`src/rtl/clint_pkg.sv`:
```
// Shared register offsets and the byte-lane merge helper for the CLINT timer block.
package clint_pkg;

  localparam logic [15:0] CLINT_MSIP        = 16'h0000;
  localparam logic [15:0] CLINT_MTIMECMP_LO = 16'h4000;
  localparam logic [15:0] CLINT_MTIMECMP_HI = 16'h4004;
  localparam logic [15:0] CLINT_MTIME_LO    = 16'hBFF8;
  localparam logic [15:0] CLINT_MTIME_HI    = 16'hBFFC;

  function automatic logic [31:0] byte_merge(input logic [31:0] old_w,
                                             input logic [31:0] new_w,
                                             input logic [3:0]  sel);
    logic [31:0] res;
    res = old_w;
    for (int i = 0; i < 4; i++) begin
      if (sel[i]) res[8*i +: 8] = new_w[8*i +: 8];
    end
    return res;
  endfunction

endpackage

```
`src/rtl/clint_timer_if.sv`:
```
// Wishbone-classic 32-bit slave bus bundle between the core load/store path and the CLINT.
// Handshake: a request is cyc & stb & !ack; the slave answers with ack for exactly one
// cycle on the edge after the request, with read data valid only while ack is high.
interface clint_timer_if #(
    parameter int ADDR_W = 16
);
    logic [ADDR_W-1:0] wbs_addr_i;
    logic [31:0]       wbs_dat_i;
    logic [3:0]        wbs_sel_i;
    logic              wbs_we_i;
    logic              wbs_cyc_i;
    logic              wbs_stb_i;
    logic [31:0]       wbs_dat_o;
    logic              wbs_ack_o;

    modport master (
        output wbs_addr_i, wbs_dat_i, wbs_sel_i, wbs_we_i, wbs_cyc_i, wbs_stb_i,
        input  wbs_dat_o, wbs_ack_o
    );

    modport slave (
        input  wbs_addr_i, wbs_dat_i, wbs_sel_i, wbs_we_i, wbs_cyc_i, wbs_stb_i,
        output wbs_dat_o, wbs_ack_o
    );
endinterface

```
`src/rtl/clint_prescaler.sv`:
```
// mtime tick generator: counts 0..TICK_DIV-1 and pulses tick_o on the terminal count.
module clint_prescaler #(
    parameter int TICK_DIV = 1
) (
    input  logic clk_i,
    input  logic rst_i,
    input  logic clr_i,
    output logic tick_o
);
    localparam logic [15:0] TERM = 16'(TICK_DIV - 1);

    logic [15:0] cnt_q, cnt_d;

    always_comb begin
        tick_o = (cnt_q == TERM);
        cnt_d  = cnt_q + 16'd1;
        // A software write to mtime restarts the tick period from zero.
        if (clr_i || tick_o) cnt_d = 16'd0;
    end

    always_ff @(posedge clk_i) begin
        if (!rst_i) cnt_q <= 16'd0;
        else        cnt_q <= cnt_d;
    end
endmodule

```
`src/rtl/clint_timer.sv`:
```
// Machine-mode CLINT: 64-bit mtime/mtimecmp, msip, and the timer/software interrupt lines.
// Optional mtime prescaler is built only when CLINT_PRESCALER_EN is defined.
module clint_timer
    import clint_pkg::*;
#(
    parameter int ADDR_W   = 16,
    parameter int TICK_DIV = 1
) (
    input  logic         clk_i,
    input  logic         rst_i,
    clint_timer_if.slave wbs,
    output logic         xint_mtip_o,
    output logic         xint_msip_o
);
    logic [ADDR_W-1:0] addr;
    logic              unused_addr_bits;
    logic [15:0]       off;
    logic              req, wr, tick;
    logic              wr_mtime_lo, wr_mtime_hi, wr_mtime;
    logic [31:0]       rd_data;

    logic        ack_q, ack_d;
    logic [31:0] dat_q, dat_d;
    logic [63:0] mtime_q, mtime_d;
    logic [63:0] mtimecmp_q, mtimecmp_d;
    logic        msip_q, msip_d;
    logic        mtip_q, mtip_d;
    logic        msip_out_q, msip_out_d;

    assign addr             = wbs.wbs_addr_i;
    assign unused_addr_bits = ^addr;

`ifdef CLINT_PRESCALER_EN
    clint_prescaler #(.TICK_DIV(TICK_DIV)) u_prescaler (
        .clk_i  (clk_i),
        .rst_i  (rst_i),
        .clr_i  (wr_mtime),
        .tick_o (tick)
    );
`else
    localparam int tick_div_unused = TICK_DIV;
    assign tick = 1'b1;
`endif

    always_comb begin
        off         = {addr[15:2], 2'b00};
        req         = wbs.wbs_cyc_i & wbs.wbs_stb_i & ~ack_q;
        wr          = req & wbs.wbs_we_i;
        wr_mtime_lo = wr && (off == CLINT_MTIME_LO) && (wbs.wbs_sel_i != 4'b0000);
        wr_mtime_hi = wr && (off == CLINT_MTIME_HI) && (wbs.wbs_sel_i != 4'b0000);
        wr_mtime    = wr_mtime_lo | wr_mtime_hi;

        unique case (off)
            CLINT_MSIP:        rd_data = {31'd0, msip_q};
            CLINT_MTIMECMP_LO: rd_data = mtimecmp_q[31:0];
            CLINT_MTIMECMP_HI: rd_data = mtimecmp_q[63:32];
            CLINT_MTIME_LO:    rd_data = mtime_q[31:0];
            CLINT_MTIME_HI:    rd_data = mtime_q[63:32];
            default:           rd_data = 32'd0;
        endcase

        ack_d = req;
        dat_d = (req && !wbs.wbs_we_i) ? rd_data : 32'd0;

        msip_d = msip_q;
        if (wr && (off == CLINT_MSIP) && wbs.wbs_sel_i[0]) msip_d = wbs.wbs_dat_i[0];

        mtimecmp_d = mtimecmp_q;
        if (wr && (off == CLINT_MTIMECMP_LO))
            mtimecmp_d[31:0] = byte_merge(mtimecmp_q[31:0], wbs.wbs_dat_i, wbs.wbs_sel_i);
        if (wr && (off == CLINT_MTIMECMP_HI))
            mtimecmp_d[63:32] = byte_merge(mtimecmp_q[63:32], wbs.wbs_dat_i, wbs.wbs_sel_i);

        // A bus write to either half suppresses the tick entirely for that cycle.
        mtime_d = mtime_q + {63'd0, tick};
        if (wr_mtime_lo)
            mtime_d = {mtime_q[63:32], byte_merge(mtime_q[31:0], wbs.wbs_dat_i, wbs.wbs_sel_i)};
        if (wr_mtime_hi)
            mtime_d = {byte_merge(mtime_q[63:32], wbs.wbs_dat_i, wbs.wbs_sel_i), mtime_q[31:0]};

        mtip_d     = (mtime_q >= mtimecmp_q);
        msip_out_d = msip_q;
    end

    always_ff @(posedge clk_i) begin
        if (!rst_i) begin
            ack_q      <= 1'b0;
            dat_q      <= 32'd0;
            mtime_q    <= 64'd0;
            mtimecmp_q <= 64'hFFFF_FFFF_FFFF_FFFF;
            msip_q     <= 1'b0;
            mtip_q     <= 1'b0;
            msip_out_q <= 1'b0;
        end else begin
            ack_q      <= ack_d;
            dat_q      <= dat_d;
            mtime_q    <= mtime_d;
            mtimecmp_q <= mtimecmp_d;
            msip_q     <= msip_d;
            mtip_q     <= mtip_d;
            msip_out_q <= msip_out_d;
        end
    end

    assign wbs.wbs_ack_o = ack_q;
    assign wbs.wbs_dat_o = dat_q;
    assign xint_mtip_o   = mtip_q;
    assign xint_msip_o   = msip_out_q;
endmodule

```
`src/flat_wrapper.sv`:
```
// flat-port wrapper written by rule: the top's interface ports become plain ports
module clint_timer_flat import clint_pkg::*;
#(
    parameter int ADDR_W   = 16,
    parameter int TICK_DIV = 1
)
  (clk_i, rst_i, xint_mtip_o, xint_msip_o, wbs_wbs_addr_i, wbs_wbs_dat_i, wbs_wbs_sel_i, wbs_wbs_we_i, wbs_wbs_cyc_i, wbs_wbs_stb_i, wbs_wbs_dat_o, wbs_wbs_ack_o);
  clint_timer_if #(.ADDR_W(ADDR_W)) wbs_i ();
  input  logic clk_i;
  input  logic rst_i;
  output logic xint_mtip_o;
  output logic xint_msip_o;
  input wire logic [$bits(wbs_i.wbs_addr_i)-1:0] wbs_wbs_addr_i;
  input wire logic [$bits(wbs_i.wbs_dat_i)-1:0] wbs_wbs_dat_i;
  input wire logic [$bits(wbs_i.wbs_sel_i)-1:0] wbs_wbs_sel_i;
  input wire logic [$bits(wbs_i.wbs_we_i)-1:0] wbs_wbs_we_i;
  input wire logic [$bits(wbs_i.wbs_cyc_i)-1:0] wbs_wbs_cyc_i;
  input wire logic [$bits(wbs_i.wbs_stb_i)-1:0] wbs_wbs_stb_i;
  output wire logic [$bits(wbs_i.wbs_dat_o)-1:0] wbs_wbs_dat_o;
  output wire logic [$bits(wbs_i.wbs_ack_o)-1:0] wbs_wbs_ack_o;
  assign wbs_i.wbs_addr_i = wbs_wbs_addr_i;
  assign wbs_i.wbs_dat_i = wbs_wbs_dat_i;
  assign wbs_i.wbs_sel_i = wbs_wbs_sel_i;
  assign wbs_i.wbs_we_i = wbs_wbs_we_i;
  assign wbs_i.wbs_cyc_i = wbs_wbs_cyc_i;
  assign wbs_i.wbs_stb_i = wbs_wbs_stb_i;
  assign wbs_wbs_dat_o = wbs_i.wbs_dat_o;
  assign wbs_wbs_ack_o = wbs_i.wbs_ack_o;
  clint_timer #(.ADDR_W(ADDR_W), .TICK_DIV(TICK_DIV)) u_core (.clk_i(clk_i), .rst_i(rst_i), .wbs(wbs_i), .xint_mtip_o(xint_mtip_o), .xint_msip_o(xint_msip_o));
endmodule
```
`config.mk`:
```
export PLATFORM = asap7
export DESIGN_NAME = clint_timer_flat
export DESIGN_NICKNAME = d
export VERILOG_FILES = /design/src/rtl/clint_pkg.sv /design/src/rtl/clint_timer_if.sv /design/src/rtl/clint_prescaler.sv /design/src/rtl/clint_timer.sv /design/src/flat_wrapper.sv
export SDC_FILE = /design/constraint.sdc
export NUM_CORES = 1
export LEC_CHECK = 0
export BUFFER_PORTS_ARGS = -buffer_cell BUFx4_ASAP7_75t_R
export CAP_MARGIN = 20
export CORE_MARGIN = 1
export CORE_UTILIZATION = 45
export CORNER = BC
export DETAILED_ROUTE_END_ITERATION = 10
export GPL_ROUTABILITY_DRIVEN = 0
export MAX_ROUTING_LAYER = M5
export PLACE_DENSITY_LB_ADDON = 0.3
export SLEW_MARGIN = 10
export SYNTH_ARGS = -nofsm -noshare
export SYNTH_HDL_FRONTEND = slang
export SYNTH_SLANG_ARGS = --single-unit
```
`constraint.sdc`:
```
# times in ps, capacitances in fF
create_clock -name clk_i -period 530 [get_ports clk_i]
set_input_delay 132.5 -clock clk_i [delete_from_list [all_inputs] [get_ports clk_i]]
set_output_delay 132.5 -clock clk_i [all_outputs]
set_load 1 [all_outputs]
```
==> results of run 1 <==
[power by group]
part	internal [mW]	switching, mW
clock network	0.285	0.186
logic	0.0248	0.0303
registers	0.466	0.00119
total	0.776	0.218
[cells by family after synthesis]
logic type      after synthesis  share of synthesized area (%)
simple gates                465                           27.3
fa+ha+maj                    12                           1.01
xor+xnor                     29                           2.99
flops                       164                           30.7
compound gates              426                           30.2
buf+inv                     220                           7.81
[worst max-delay path: cells and delay by family]
kind	cells	cell delay, ps
and+or+nand+nor	5	253
buffers and inverters	1	18
AOI/OAI and AO/OA	1	15
[state kept, by name, indices dropped and copies added (netlist names)]
name / cells
u_core.msip_out_d: 1
u_core.mtime_q: 64
u_core.mtimecmp_q: 64
u_core.wbs.wbs_ack_o: 1
u_core.wbs.wbs_dat_o: 32
u_core.xint_msip_o: 1
u_core.xint_mtip_o: 1
[routing by layer]
metal	track usage, %	share of wire [%]	vias to the layer above
M2	28.1	38	6919
M7	-	0	-
M6	-	0	0
M3	23.2	47	954
M5	2.32	2.4	0
M1	-	-	4763
M4	3.51	12	111
[layout by cell type (no fill, tap or decap), drive strengths merged, types with 4 or more instances in the layout]
| cell type | instances |
|---|---|
| AO221 | 9 |
| OA22 | 5 |
| AND5 | 7 |
| AOI21 | 10 |
| OA211 | 56 |
| OR3 | 49 |
| BUF | 129 |
| AND3 | 28 |
| OAI22 | 7 |
| AOI22 | 17 |
| AO32 | 14 |
| NOR3 | 4 |
| INV | 142 |
| AO21 | 195 |
| OR4 | 36 |
| OA222 | 33 |
| AND2 | 73 |
| OAI21 | 11 |
| NAND2 | 93 |
| XNOR2 | 29 |
| DFFHQN | 164 |
| OR2 | 83 |
| OA21 | 38 |
| AO22 | 29 |
| AND4 | 11 |
| MAJ | 12 |
| OR5 | 16 |
| NOR2 | 63 |
[worst paths after layout]
kind,cells past startpoint,from,to,slack (ps)
hold / removal,1,u_core.msip_out_d,u_core.xint_msip_o,44
setup / recovery,7,wbs_wbs_addr_i[12],u_core.mtimecmp_q[45],160
setup reg to reg,8,u_core.mtime_q[0],u_core.mtime_q[50],182
hold reg to reg,1,u_core.msip_out_d,u_core.xint_msip_o,44
[per-stage QoR]
| stage | hold slack (ps) | area, um^2 |
|---|---|---|
| detailed placement | 49.0 | 164 |
| floorplan | 39.5 | 156 |
| global route | 46.5 | 170 |
| CTS | 46.5 | 170 |
| finish | 43.9 | 170 |
| global placement | 48.0 | 164 |
[cell type report]
class	count	area [um^2]	area share (%)
inverters	138	6.05	3.56
repair buffers	103	10.4	6.14
flip-flops and latches	164	47.8	28.2
clock inverters	4	0.335	0.198
multi-input cells	932	95.8	56.4
well taps	136	3.97	2.34
clock buffers	26	5.32	3.14
==> metrics.txt, run 1 <==
# TYPE chip_impl_metric gauge
chip_impl_info{name="outcome",value="finished clean"} 1
chip_impl_metric{name="layout_net_count",unit=""} 1413
chip_impl_info{name="unrepaired_setup_endpoints_after_global_routing",value="false"} 1
chip_impl_metric{name="drt-initial-drc-count",unit=""} 374
chip_impl_metric{name="final_core_utilization",unit="%"} 49.8
chip_impl_metric{name="die_area",unit="um^2"} 425
chip_impl_metric{name="drtAntennaViolNets",unit=""} 0
chip_impl_metric{name="cts-root-to-sink-buffers",unit=""} 2
chip_impl_metric{name="num_antenna_cells",unit=""} 0
chip_impl_metric{name="die_height",unit="um"} 20.6
chip_impl_info{name="post_synth_main_area_contributors",value="DFFHQNx1_ASAP7_75t_R (31%), AO21x1_ASAP7_75t_R (11%), NAND2x1_ASAP7_75t_R (5.2%)"} 1
chip_impl_metric{name="clock_tree_skew_after_final_layout",unit="ps"} 5.77
chip_impl_metric{name="layout-drive-gt1-share",unit="%"} 34.1
chip_impl_metric{name="core.rowCount",unit=""} 68
chip_impl_info{name="clock-root-buffer",value="BUFx4_ASAP7_75t_R"} 1
chip_impl_metric{name="io_buffer_count",unit=""} 89
chip_impl_metric{name="worstSkewPairLatency",unit="ps"} 67
chip_impl_metric{name="dp_cells",unit=""} 1473
chip_impl_metric{name="clock_sinks",unit=""} 164
chip_impl_info{name="min_path_type",value="flip-flop to flip-flop"} 1
chip_impl_metric{name="min_period_over_period",unit="%"} 69.7
chip_impl_metric{name="synth_largest_type_area_fraction",unit="%"} 30.7
chip_impl_info{name="synthTopCellsByCount",value="AO21x1_ASAP7_75t_R (195), DFFHQNx1_ASAP7_75t_R (164), INVx1_ASAP7_75t_R (138), NAND2x1_ASAP7_75t_R (93), OR2x2_ASAP7_75t_R (83)"} 1
chip_impl_metric{name="cts_hold_repair.buffers",unit=""} 0
chip_impl_metric{name="timing.critical_path.required",unit="ps"} 589
chip_impl_metric{name="wl_per_cell",unit="um"} 2.79
chip_impl_metric{name="vdd_ir_drop_max",unit="mV"} 2.84
chip_impl_metric{name="crit_path_max_incr_delay",unit="ps"} 77
chip_impl_info{name="synth.most_common_cell",value="AO21x1_ASAP7_75t_R"} 1
chip_impl_metric{name="yosys_register_bits",unit=""} 164
chip_impl_metric{name="yosys.cell_types.count",unit=""} 36
chip_impl_metric{name="finish.cell_count_without_fillers",unit=""} 1503
chip_impl_info{name="path_cells",value="BUFx4 -> OR5x1 -> OR5x1 -> OR3x1 -> OR3x1 -> OR2x2 -> AO21x1"} 1
chip_impl_metric{name="synth-async-reset-ratio",unit="%"} 0
chip_impl_metric{name="fin_total_pwr",unit="mW"} 0.994
chip_impl_info{name="slowest_library_cell_on_the_worst_path",value="OR3x1_ASAP7_75t_R"} 1
chip_impl_metric{name="core-area",unit="um^2"} 341
chip_impl_metric{name="clkTransAtPathRegs",unit="ps"} 15
chip_impl_metric{name="nFillCells",unit=""} 1771
chip_impl_metric{name="grt_start_max_net_pins",unit=""} 64
chip_impl_metric{name="period_needed",unit="ps"} 370
chip_impl_metric{name="dr_wl_m3",unit="mm"} 1.98
chip_impl_metric{name="hold_viol_final",unit=""} 0
chip_impl_info{name="synth_top_flop_cell",value="DFFHQNx1_ASAP7_75t_R"} 1
chip_impl_metric{name="track_usage",unit="%"} 15.3
chip_impl_metric{name="route.detailed.vias_per_inst",unit=""} 8.48
chip_impl_info{name="tritoncts",value="built"} 1
chip_impl_metric{name="vias",unit=""} 12700
chip_impl_metric{name="slew_violations",unit=""} 0
chip_impl_metric{name="total_leakage_power",unit="nW"} 121
chip_impl_metric{name="dpl_worst_slack",unit="ps"} 99.2
chip_impl_metric{name="number_of_setup_buffers_added_after_cts",unit=""} 0
chip_impl_metric{name="htree_num_levels",unit=""} 4
chip_impl_metric{name="worst_pin_slew",unit="ps"} 140
chip_impl_metric{name="io-pin-count",unit=""} 92
chip_impl_metric{name="m2_wire_length",unit="mm"} 1.59
chip_impl_metric{name="layout_setup_ws",unit="ps"} 160
chip_impl_metric{name="pwr_density_cell",unit="nW/um^2"} 5860
chip_impl_metric{name="number_of_resized_instances_in_the_post_cts_repair_step",unit=""} 0
chip_impl_metric{name="area_added_between_synthesis_and_finish",unit="%"} 8.94
chip_impl_metric{name="achievable-frequency",unit="GHz"} 2.71
chip_impl_metric{name="detailroute.wirelength.m4",unit="um"} 515
chip_impl_metric{name="synth_cells",unit=""} 1316
chip_impl_metric{name="grt_pass1_vias",unit=""} 11200
chip_impl_info{name="crit_path_start_kind",value="input port"} 1
chip_impl_info{name="critical_path_class",value="input port to flip-flop"} 1
chip_impl_metric{name="width_of_the_die",unit="um"} 20.6
chip_impl_metric{name="detail_route.first_pass.iterations",unit=""} 4
chip_impl_metric{name="synth.cell_area",unit="um^2"} 156
chip_impl_metric{name="initial_util",unit="%"} 45.7
chip_impl_metric{name="numCtsBuffers",unit=""} 17
chip_impl_metric{name="max_slew_headroom_at_the_worst_pin",unit="%"} 56.3
chip_impl_metric{name="maxCapViolations",unit=""} 0
chip_impl_metric{name="route.detailed.drc",unit=""} 0
chip_impl_metric{name="dpl.hpwl",unit="mm"} 3.04
chip_impl_info{name="yosys.area.top_type",value="DFFHQNx1_ASAP7_75t_R"} 1
chip_impl_metric{name="grt_pass1_wl",unit="mm"} 6.29
chip_impl_metric{name="synth.yosys.warnings",unit=""} 1
chip_impl_metric{name="setup-violations-final",unit=""} 0
chip_impl_metric{name="postSynthNetCount",unit=""} 1373
chip_impl_metric{name="route.final.wire_length",unit="mm"} 4.19
chip_impl_metric{name="cp_data_arrival_time",unit="ps"} 428
chip_impl_metric{name="path_max_fanout",unit=""} 20
chip_impl_info{name="timing.critical_path.to_type",value="flip-flop"} 1
chip_impl_metric{name="synth_seq_area_share",unit="%"} 30.7
chip_impl_metric{name="synthesis.area_per_instance",unit="um^2"} 0.118
chip_impl_metric{name="grt_remaining_overflow",unit=""} 0
chip_impl_metric{name="setup_total_negative_slack",unit="ps"} 0
Note: power is estimated with default switching activity, not from simulation.
==> run 2, diff against run 1 <==
- ABC_AREA: unset -> 1
- clock period: 530 -> 300 ps (I/O delays scaled with it)
==> run 2 against run 1 <==
Design area up 20%. Flip-flop and latch count unchanged. Clock power up 79%. Register-to-register slack worse by 140 ps. Count of clock-buffer cells in the layout up 1. Die area up 17%. Synthesized area up 19%. Setup slack worse by 120 ps. Critical path type is now flip-flop to flip-flop.
==> metrics.txt, run 2 <==
# TYPE chip_impl_metric gauge
chip_impl_metric{name="crit_path_max_incr_delay",unit="ps"} 52
chip_impl_metric{name="clock_tree_skew_after_final_layout",unit="ps"} 4.15
chip_impl_info{name="clock-root-buffer",value="BUFx4_ASAP7_75t_R"} 1
chip_impl_info{name="slowest_library_cell_on_the_worst_path",value="DFFHQNx1_ASAP7_75t_R"} 1
chip_impl_metric{name="initial_util",unit="%"} 45.7
chip_impl_metric{name="cts-root-to-sink-buffers",unit=""} 2
chip_impl_metric{name="htree_num_levels",unit=""} 4
chip_impl_metric{name="seqPwrFrac",unit="%"} 45.8
chip_impl_metric{name="fin_hold_ws",unit="ps"} 25.9
chip_impl_metric{name="grt_pass1_wl",unit="mm"} 7.03
chip_impl_metric{name="detail_route.first_pass.iterations",unit=""} 4
chip_impl_metric{name="maxCapViolations",unit=""} 0
chip_impl_metric{name="timing.critical_path.required",unit="ps"} 356
chip_impl_metric{name="number_of_setup_buffers_added_after_cts",unit=""} 0
chip_impl_info{name="outcome",value="finished clean"} 1
chip_impl_info{name="crit-reg2reg-launch",value="u_core.mtime_q[1]"} 1
chip_impl_info{name="yosys.area.top_type",value="DFFHQNx1_ASAP7_75t_R"} 1
chip_impl_metric{name="final_core_utilization",unit="%"} 50.5
chip_impl_metric{name="core.rowCount",unit=""} 74
chip_impl_metric{name="width_of_the_die",unit="um"} 22.3
chip_impl_metric{name="setup_total_negative_slack",unit="ps"} 0
chip_impl_metric{name="io-pin-count",unit=""} 92
chip_impl_metric{name="critical_path.n_buffers_inverters",unit=""} 1
chip_impl_info{name="path_cells",value="NOR2x2 -> NAND2x2 -> NOR2x2 -> BUFx3 -> NAND2x1 -> NOR2x2 -> NAND2x2 -> NOR3x1 -> NAND3x1 -> NAND2x1 -> AOI21x1"} 1
chip_impl_info{name="unrepaired_setup_endpoints_after_global_routing",value="false"} 1
chip_impl_metric{name="sequential_cell_area",unit="um^2"} 47.8
chip_impl_info{name="timing.critical_path.to_type",value="flip-flop"} 1
chip_impl_metric{name="synth.cell_area",unit="um^2"} 185
chip_impl_metric{name="nFillCells",unit=""} 2158
chip_impl_metric{name="max_slew_headroom_at_the_worst_pin",unit="%"} 66.0
chip_impl_metric{name="postSynthNetCount",unit=""} 1635
chip_impl_info{name="synth_top_flop_cell",value="DFFHQNx1_ASAP7_75t_R"} 1
chip_impl_metric{name="numCtsBuffers",unit=""} 17
chip_impl_metric{name="drtAntennaViolNets",unit=""} 0
chip_impl_metric{name="yosys.cell_types.count",unit=""} 39
chip_impl_metric{name="layout.cell_area.non_filler",unit="um^2"} 204
chip_impl_metric{name="sw_frac_of_total",unit="%"} 23.3
chip_impl_metric{name="p_switching",unit="mW"} 0.420
chip_impl_info{name="critical-path-top-cell-by-count",value="NOR2x2_ASAP7_75t_R"} 1
chip_impl_metric{name="core-area",unit="um^2"} 405
chip_impl_metric{name="worstSkewPairLatency",unit="ps"} 67
chip_impl_info{name="highest_count_cells_in_the_layout_ignoring_fill_and_taps",value="INVx1_ASAP7_75t_R (226), NAND2x1_ASAP7_75t_R (195), AOI21x1_ASAP7_75t_R (191)"} 1
chip_impl_metric{name="clock_sinks",unit=""} 164
chip_impl_metric{name="wl_per_cell",unit="um"} 2.51
chip_impl_metric{name="fin_total_pwr",unit="mW"} 1.81
chip_impl_metric{name="achievable-frequency",unit="GHz"} 3.81
chip_impl_info{name="tritoncts",value="built"} 1
chip_impl_metric{name="synthesis.area_per_instance",unit="um^2"} 0.117
chip_impl_metric{name="internal_power",unit="mW"} 1.39
chip_impl_metric{name="dpl_worst_slack",unit="ps"} 9.67
chip_impl_metric{name="clkTransAtPathRegs",unit="ps"} 14
chip_impl_info{name="post_synth_main_area_contributors",value="DFFHQNx1_ASAP7_75t_R (26%), AOI21x1_ASAP7_75t_R (12%), NAND2x1_ASAP7_75t_R (9.2%)"} 1
chip_impl_metric{name="worst_pin_slew",unit="ps"} 109
chip_impl_metric{name="grt_remaining_overflow",unit=""} 0
chip_impl_info{name="critical_path_class",value="flip-flop to flip-flop"} 1
chip_impl_metric{name="synth_largest_type_area_fraction",unit="%"} 25.8
chip_impl_info{name="crit_path_start_kind",value="flip-flop"} 1
chip_impl_metric{name="die_area",unit="um^2"} 496
chip_impl_metric{name="cts_hold_repair.buffers",unit=""} 0
chip_impl_metric{name="route.detailed.drc",unit=""} 0
chip_impl_metric{name="yosys_register_bits",unit=""} 164
chip_impl_metric{name="num_antenna_cells",unit=""} 0
chip_impl_metric{name="vdd_ir_drop_max",unit="mV"} 3.44
chip_impl_info{name="synth.most_common_cell",value="INVx1_ASAP7_75t_R"} 1
chip_impl_metric{name="power_frac_clock",unit="%"} 46.7
chip_impl_metric{name="track_usage",unit="%"} 14.7
chip_impl_info{name="layout.cells.most_common",value="INVx1_ASAP7_75t_R"} 1
chip_impl_metric{name="finish.cell_count_without_fillers",unit=""} 1836
chip_impl_metric{name="synth_cells",unit=""} 1578
chip_impl_metric{name="grt_start_max_net_pins",unit=""} 28
chip_impl_metric{name="number_of_resized_instances_in_the_post_cts_repair_step",unit=""} 0
chip_impl_metric{name="area_added_between_synthesis_and_finish",unit="%"} 10.5
chip_impl_metric{name="synth-async-reset-ratio",unit="%"} 0
chip_impl_metric{name="post_dp_cell_area",unit="um^2"} 199
chip_impl_metric{name="cp_data_arrival_time",unit="ps"} 318
chip_impl_metric{name="route.detailed.vias_per_inst",unit=""} 7.63
chip_impl_metric{name="layout_net_count",unit=""} 1733
chip_impl_metric{name="dpl.hpwl",unit="mm"} 3.64
chip_impl_metric{name="vias",unit=""} 14000
chip_impl_info{name="min_from",value="wbs_wbs_cyc_i"} 1
chip_impl_info{name="synthTopCellsByCount",value="INVx1_ASAP7_75t_R (227), NAND2x1_ASAP7_75t_R (195), AOI21x1_ASAP7_75t_R (191), DFFHQNx1_ASAP7_75t_R (164), NOR2x1_ASAP7_75t_R (141)"} 1
chip_impl_info{name="min_path_type",value="input port to flip-flop"} 1
chip_impl_metric{name="multiInputGateArea",unit="um^2"} 120
chip_impl_metric{name="period_needed",unit="ps"} 263
chip_impl_metric{name="hold_viol_final",unit=""} 0
chip_impl_metric{name="combinationalPowerShare",unit="%"} 7.5
chip_impl_info{name="setup.worst_path.start",value="u_core.mtime_q[1]"} 1
chip_impl_metric{name="synth_seq_area_share",unit="%"} 25.8
chip_impl_metric{name="synth.yosys.warnings",unit=""} 1
chip_impl_metric{name="min_period_over_period",unit="%"} 87.5
chip_impl_metric{name="setup-violations-final",unit=""} 0
chip_impl_metric{name="route.final.wire_length",unit="mm"} 4.60
chip_impl_metric{name="drt-initial-drc-count",unit=""} 224
chip_impl_metric{name="total_leakage_power",unit="nW"} 139
chip_impl_metric{name="slew_violations",unit=""} 0
chip_impl_metric{name="pwr_density_cell",unit="nW/um^2"} 8830
chip_impl_metric{name="grt_pass1_vias",unit=""} 12800
chip_impl_metric{name="path_max_fanout",unit=""} 7
chip_impl_metric{name="die_height",unit="um"} 22.3
chip_impl_metric{name="layout_setup_ws",unit="ps"} 37.4
chip_impl_metric{name="io_buffer_count",unit=""} 89
chip_impl_metric{name="dp_cells",unit=""} 1805
chip_impl_metric{name="layout-drive-gt1-share",unit="%"} 23.1
chip_impl_info{name="timing.critical_path.max_delay_family",value="simple AND/OR/NAND/NOR gates"} 1
==> run 2: cell count changes after synthesis, moves of 80 or more <==
| cell | delta |
|---|---|
| AOI21x1_ASAP7_75t_R | +181 |
| AO21x1_ASAP7_75t_R | -115 |
| NAND2x1_ASAP7_75t_R | +102 |
| OAI21x1_ASAP7_75t_R | +100 |
| INVx1_ASAP7_75t_R | +89 |
| OR2x2_ASAP7_75t_R | -80 |
==> run 2: logic make-up (layout without fill, tap and decap cells) <==
group | Yosys count | after routing | share of synthesized area (%)
flops | 164 | 164 | 25.8
xor+xnor | 39 | 39 | 3.38
simple gates | 526 | 526 | 27.7
compound gates | 512 | 512 | 32.1
fa+ha+maj | 24 | 24 | 1.70
buf+inv | 313 | 423 | 9.25
==> run 2: worst register-to-register path, stage by stage (launching register included) <==
cell,delay [ps]
DFFHQNx1_ASAP7_75t_R,52
NOR2x2_ASAP7_75t_R,19
NAND2x2_ASAP7_75t_R,26
NOR2x2_ASAP7_75t_R,21
BUFx3_ASAP7_75t_R,23
NAND2x1_ASAP7_75t_R,16
NOR2x2_ASAP7_75t_R,14
NAND2x2_ASAP7_75t_R,18
NOR3x1_ASAP7_75t_R,25
NAND3x1_ASAP7_75t_R,20
NAND2x1_ASAP7_75t_R,9
AOI21x1_ASAP7_75t_R,9
==> run 2: routing by layer <==
metal	vias to the layer above	wire (um)	global-route usage [%]
M1	5389	-	-
M2	7725	1820	27.1
M3	810	2240	22.7
M4	86	443	2.48
M5	0	98	2.38
M6	0	0	-
M7	-	0	-
==> run 2: final cells by class <==
type	count	area share [%]
clock inverter	4	0.157
tap	148	2.11
sequential	164	23.4
multi-input combinational	1101	58.8
inverter	232	5.04
timing repair buffer	160	7.91
clock buffer	27	2.64
==> run 2: final timing paths <==
kind	cells after the start	to	slack, ps
max	11	u_core.mtime_q[63]	37
min	2	u_core.wbs.wbs_ack_o	26
max reg2reg	11	u_core.mtime_q[63]	37
min reg2reg	1	u_core.mtimecmp_q[25]	39
==> run 2: power by group through the flow <==
stage | clock [mW] | sequential (mW) | combinational, mW
after CTS | 0.848 | 0.827 | 0.135
after global placement | 0 | 0.854 | 0.134
final | 0.843 | 0.827 | 0.135
after detailed placement | 0 | 0.855 | 0.135
after floorplan | 0 | 0.854 | 0.0808
after global routing | 0.874 | 0.826 | 0.141
==> run 3, diff against run 2 <==
- SYNTH_HIERARCHICAL: unset -> 1
- SYNTH_MINIMUM_KEEP_SIZE: unset -> 0
==> run 3 against run 2 <==
Flip-flop and latch count unchanged. Routed wire length up 4.8%. Synthesized cell count up 8.7%. Critical path depth down 1. Highest routed layer unchanged. Die area up 9.2%. Maximum frequency up 1.1%. Sequential power about the same. Clock skew up 0.43 ps. Register-to-register slack better by 3 ps. First-iteration DRC count down 14%.
==> metrics.txt, run 3 <==
# TYPE chip_impl_metric gauge
chip_impl_metric{name="io-pin-count",unit=""} 92
chip_impl_metric{name="dpl.hpwl",unit="mm"} 3.70
chip_impl_info{name="crit_path_start_kind",value="flip-flop"} 1
chip_impl_metric{name="setup-violations-final",unit=""} 0
chip_impl_metric{name="grt_start_max_net_pins",unit=""} 34
chip_impl_metric{name="final_core_utilization",unit="%"} 49.1
chip_impl_metric{name="setup_total_negative_slack",unit="ps"} 0
chip_impl_metric{name="core-area",unit="um^2"} 447
chip_impl_metric{name="yosys_register_bits",unit=""} 164
chip_impl_info{name="yosys.area.top_type",value="DFFHQNx1_ASAP7_75t_R"} 1
chip_impl_metric{name="post_dp_cell_area",unit="um^2"} 214
chip_impl_metric{name="area_added_between_synthesis_and_finish",unit="%"} 7.69
chip_impl_metric{name="period_needed",unit="ps"} 260
chip_impl_metric{name="synth_cells",unit=""} 1715
chip_impl_info{name="timing.critical_path.to_type",value="flip-flop"} 1
chip_impl_metric{name="synth_seq_area_share",unit="%"} 23.5
chip_impl_metric{name="grt_remaining_overflow",unit=""} 0
chip_impl_info{name="critical_path_class",value="flip-flop to flip-flop"} 1
chip_impl_metric{name="slew_violations",unit=""} 0
chip_impl_metric{name="drt-initial-drc-count",unit=""} 192
chip_impl_info{name="synth_top_flop_cell",value="DFFHQNx1_ASAP7_75t_R"} 1
chip_impl_metric{name="min_period_over_period",unit="%"} 86.6
chip_impl_metric{name="postSynthNetCount",unit=""} 1772
chip_impl_metric{name="synth.cell_area",unit="um^2"} 204
chip_impl_metric{name="crit_path_max_incr_delay",unit="ps"} 51
chip_impl_metric{name="timing.critical_path.required",unit="ps"} 353
chip_impl_metric{name="synth-async-reset-ratio",unit="%"} 0
chip_impl_info{name="layout.cells.most_common",value="NAND2x1_ASAP7_75t_R"} 1
chip_impl_info{name="setup.worst_path.start",value="u_core/mtime_q[1]"} 1
chip_impl_metric{name="nFillCells",unit=""} 2350
chip_impl_metric{name="fin_total_pwr",unit="mW"} 1.75
chip_impl_metric{name="numCtsBuffers",unit=""} 17
chip_impl_metric{name="cts_hold_repair.buffers",unit=""} 0
chip_impl_metric{name="die_area",unit="um^2"} 542
chip_impl_metric{name="critical_path.n_buffers_inverters",unit=""} 1
chip_impl_metric{name="path_max_fanout",unit=""} 9
chip_impl_metric{name="vias",unit=""} 14500
chip_impl_metric{name="multiInputGateArea",unit="um^2"} 136
chip_impl_metric{name="die_height",unit="um"} 23.3
chip_impl_metric{name="io_buffer_count",unit=""} 89
chip_impl_info{name="min_path_type",value="input port to flip-flop"} 1
chip_impl_metric{name="hold_viol_final",unit=""} 0
chip_impl_metric{name="cp_data_arrival_time",unit="ps"} 313
chip_impl_metric{name="grt_pass1_vias",unit=""} 13200
chip_impl_metric{name="detail_route.first_pass.iterations",unit=""} 4
chip_impl_metric{name="track_usage",unit="%"} 14.2
chip_impl_info{name="slowest_library_cell_on_the_worst_path",value="DFFHQNx1_ASAP7_75t_R"} 1
chip_impl_metric{name="layout_setup_ws",unit="ps"} 40.2
chip_impl_metric{name="finish.cell_count_without_fillers",unit=""} 1932
chip_impl_info{name="critical-path-top-cell-by-count",value="NAND2x1_ASAP7_75t_R"} 1
chip_impl_metric{name="number_of_setup_buffers_added_after_cts",unit=""} 0
chip_impl_metric{name="number_of_resized_instances_in_the_post_cts_repair_step",unit=""} 0
chip_impl_metric{name="num_antenna_cells",unit=""} 0
chip_impl_metric{name="layout.cell_area.non_filler",unit="um^2"} 219
chip_impl_metric{name="layout-drive-gt1-share",unit="%"} 19.5
chip_impl_metric{name="route.final.wire_length",unit="mm"} 4.82
chip_impl_metric{name="worstSkewPairLatency",unit="ps"} 66
chip_impl_metric{name="core.rowCount",unit=""} 78
chip_impl_metric{name="total_leakage_power",unit="nW"} 145
chip_impl_metric{name="route.detailed.drc",unit=""} 0
chip_impl_metric{name="width_of_the_die",unit="um"} 23.3
chip_impl_metric{name="maxCapViolations",unit=""} 0
chip_impl_metric{name="worst_pin_slew",unit="ps"} 151
chip_impl_info{name="synthTopCellsByCount",value="NAND2x1_ASAP7_75t_R (237), INVx1_ASAP7_75t_R (231), AOI21x1_ASAP7_75t_R (195), NOR2x1_ASAP7_75t_R (192), DFFHQNx1_ASAP7_75t_R (164)"} 1
chip_impl_metric{name="dpl_worst_slack",unit="ps"} 7.45
chip_impl_info{name="timing.critical_path.max_delay_family",value="simple AND/OR/NAND/NOR gates"} 1
chip_impl_metric{name="cts-root-to-sink-buffers",unit=""} 2
chip_impl_info{name="highest_count_cells_in_the_layout_ignoring_fill_and_taps",value="NAND2x1_ASAP7_75t_R (237), INVx1_ASAP7_75t_R (228), AOI21x1_ASAP7_75t_R (195)"} 1
chip_impl_info{name="outcome",value="finished clean"} 1
chip_impl_metric{name="route.detailed.vias_per_inst",unit=""} 7.49
chip_impl_metric{name="vdd_ir_drop_max",unit="mV"} 3.61
chip_impl_metric{name="clkTransAtPathRegs",unit="ps"} 14
chip_impl_info{name="unrepaired_setup_endpoints_after_global_routing",value="false"} 1
chip_impl_metric{name="htree_num_levels",unit=""} 4
chip_impl_metric{name="synth_largest_type_area_fraction",unit="%"} 23.5
chip_impl_metric{name="sequential_cell_area",unit="um^2"} 47.8
chip_impl_metric{name="synthesis.area_per_instance",unit="um^2"} 0.119
chip_impl_metric{name="grt_pass1_wl",unit="mm"} 7.30
chip_impl_metric{name="dp_cells",unit=""} 1900
chip_impl_metric{name="max_slew_headroom_at_the_worst_pin",unit="%"} 52.9
chip_impl_metric{name="clock_sinks",unit=""} 164
chip_impl_info{name="min_from",value="rst_i"} 1
chip_impl_metric{name="drtAntennaViolNets",unit=""} 0
chip_impl_metric{name="yosys.cell_types.count",unit=""} 38
chip_impl_metric{name="clock_tree_skew_after_final_layout",unit="ps"} 4.58
chip_impl_info{name="tritoncts",value="built"} 1
chip_impl_info{name="clock-root-buffer",value="BUFx4_ASAP7_75t_R"} 1
chip_impl_info{name="crit-reg2reg-launch",value="u_core/mtime_q[1]"} 1
chip_impl_info{name="path_cells",value="NOR2x1 -> NAND2x1 -> INVx1 -> NAND2x2 -> NOR2x2 -> NAND2x1 -> NOR2x1 -> AOI21x1 -> NAND2x1 -> AOI21x1"} 1
chip_impl_metric{name="initial_util",unit="%"} 45.6
chip_impl_metric{name="fin_hold_ws",unit="ps"} 25.2
chip_impl_metric{name="wl_per_cell",unit="um"} 2.50
chip_impl_info{name="post_synth_main_area_contributors",value="DFFHQNx1_ASAP7_75t_R (23%), NAND3x1_ASAP7_75t_R (13%), AOI21x1_ASAP7_75t_R (11%)"} 1
chip_impl_metric{name="layout_net_count",unit=""} 1820
chip_impl_metric{name="achievable-frequency",unit="GHz"} 3.85
chip_impl_metric{name="pwr_density_cell",unit="nW/um^2"} 7980
chip_impl_metric{name="synth.yosys.warnings",unit=""} 33
chip_impl_info{name="synth.most_common_cell",value="NAND2x1_ASAP7_75t_R"} 1
[run 3: cell count changes in the layout (fill, tap and decap cells not counted), moves of 8 or more]
cell                 before  now
NOR2x2_ASAP7_75t_R       18   10
NOR2x1_ASAP7_75t_R      141  192
NAND2x2_ASAP7_75t_R      14    6
NAND2x1_ASAP7_75t_R     195  237
AO21x1_ASAP7_75t_R       80   13
AOI22x1_ASAP7_75t_R      64    5
OAI21x1_ASAP7_75t_R     111  149
AND3x1_ASAP7_75t_R       51   25
XOR2x2_ASAP7_75t_R       26   49
BUFx3_ASAP7_75t_R        56   48
NAND3x1_ASAP7_75t_R      22  160
OA21x2_ASAP7_75t_R       44   10
OAI22x1_ASAP7_75t_R       2   33
[run 3: power by group]
group	switching, mW	internal (mW)	leakage, nW
clock network	0.341	0.451	4.81
registers	0.00225	0.825	24.4
logic	0.0884	0.0427	116
total	0.432	1.32	145
[run 3: logic make-up after synthesis]
| family | after synthesis | share of synthesized area (%) |
|---|---|---|
| and+or+nand+nor | 704 | 37.0 |
| AOI/OAI and AO/OA | 410 | 23.8 |
| buffers and inverters | 357 | 9.72 |
| DFF | 164 | 23.5 |
| xor gates and xnor gates | 58 | 4.57 |
| adders and majority gates | 22 | 1.42 |
[run 3: worst reg2reg max path, delay by kind of cell (launching register included)]
family	cells	stage delay, ps
AND/OR/NAND/NOR	7	152
flip-flops	1	51
buffers and inverters	1	23
AO/OA/AOI/OAI	2	21
[run 3: path summary, 6_finish.rpt]
| check | end | slack, ps | cells past startpoint |
|---|---|---|---|
| worst max-delay path | u_core/mtime_q[52] | 40 | 10 |
| worst min-delay path | u_core/mtimecmp_q[31] | 25 | 2 |
| worst max register to register | u_core/mtime_q[52] | 40 | 10 |
| worst min register to register | u_core/msip_out_d | 41 | 1 |
[run 3: cell type report]
class	count	area share, %
Clock inverter	6	0.199
Timing Repair Buffer	150	6.92
Clock buffer	26	2.21
Inverter	236	4.77
Tap cell	156	2.07
Sequential cell	164	21.8
Multi-Input combinational cell	1194	62.0
[run 3: routing by layer]
metal,track usage (%),wire (um),vias to the layer above
M1,-,-,5602
M2,26.4,2010,8125
M3,22.2,2360,683
M4,2.21,370,70
M5,2.03,81,0
M6,-,0,0
M7,-,0,-
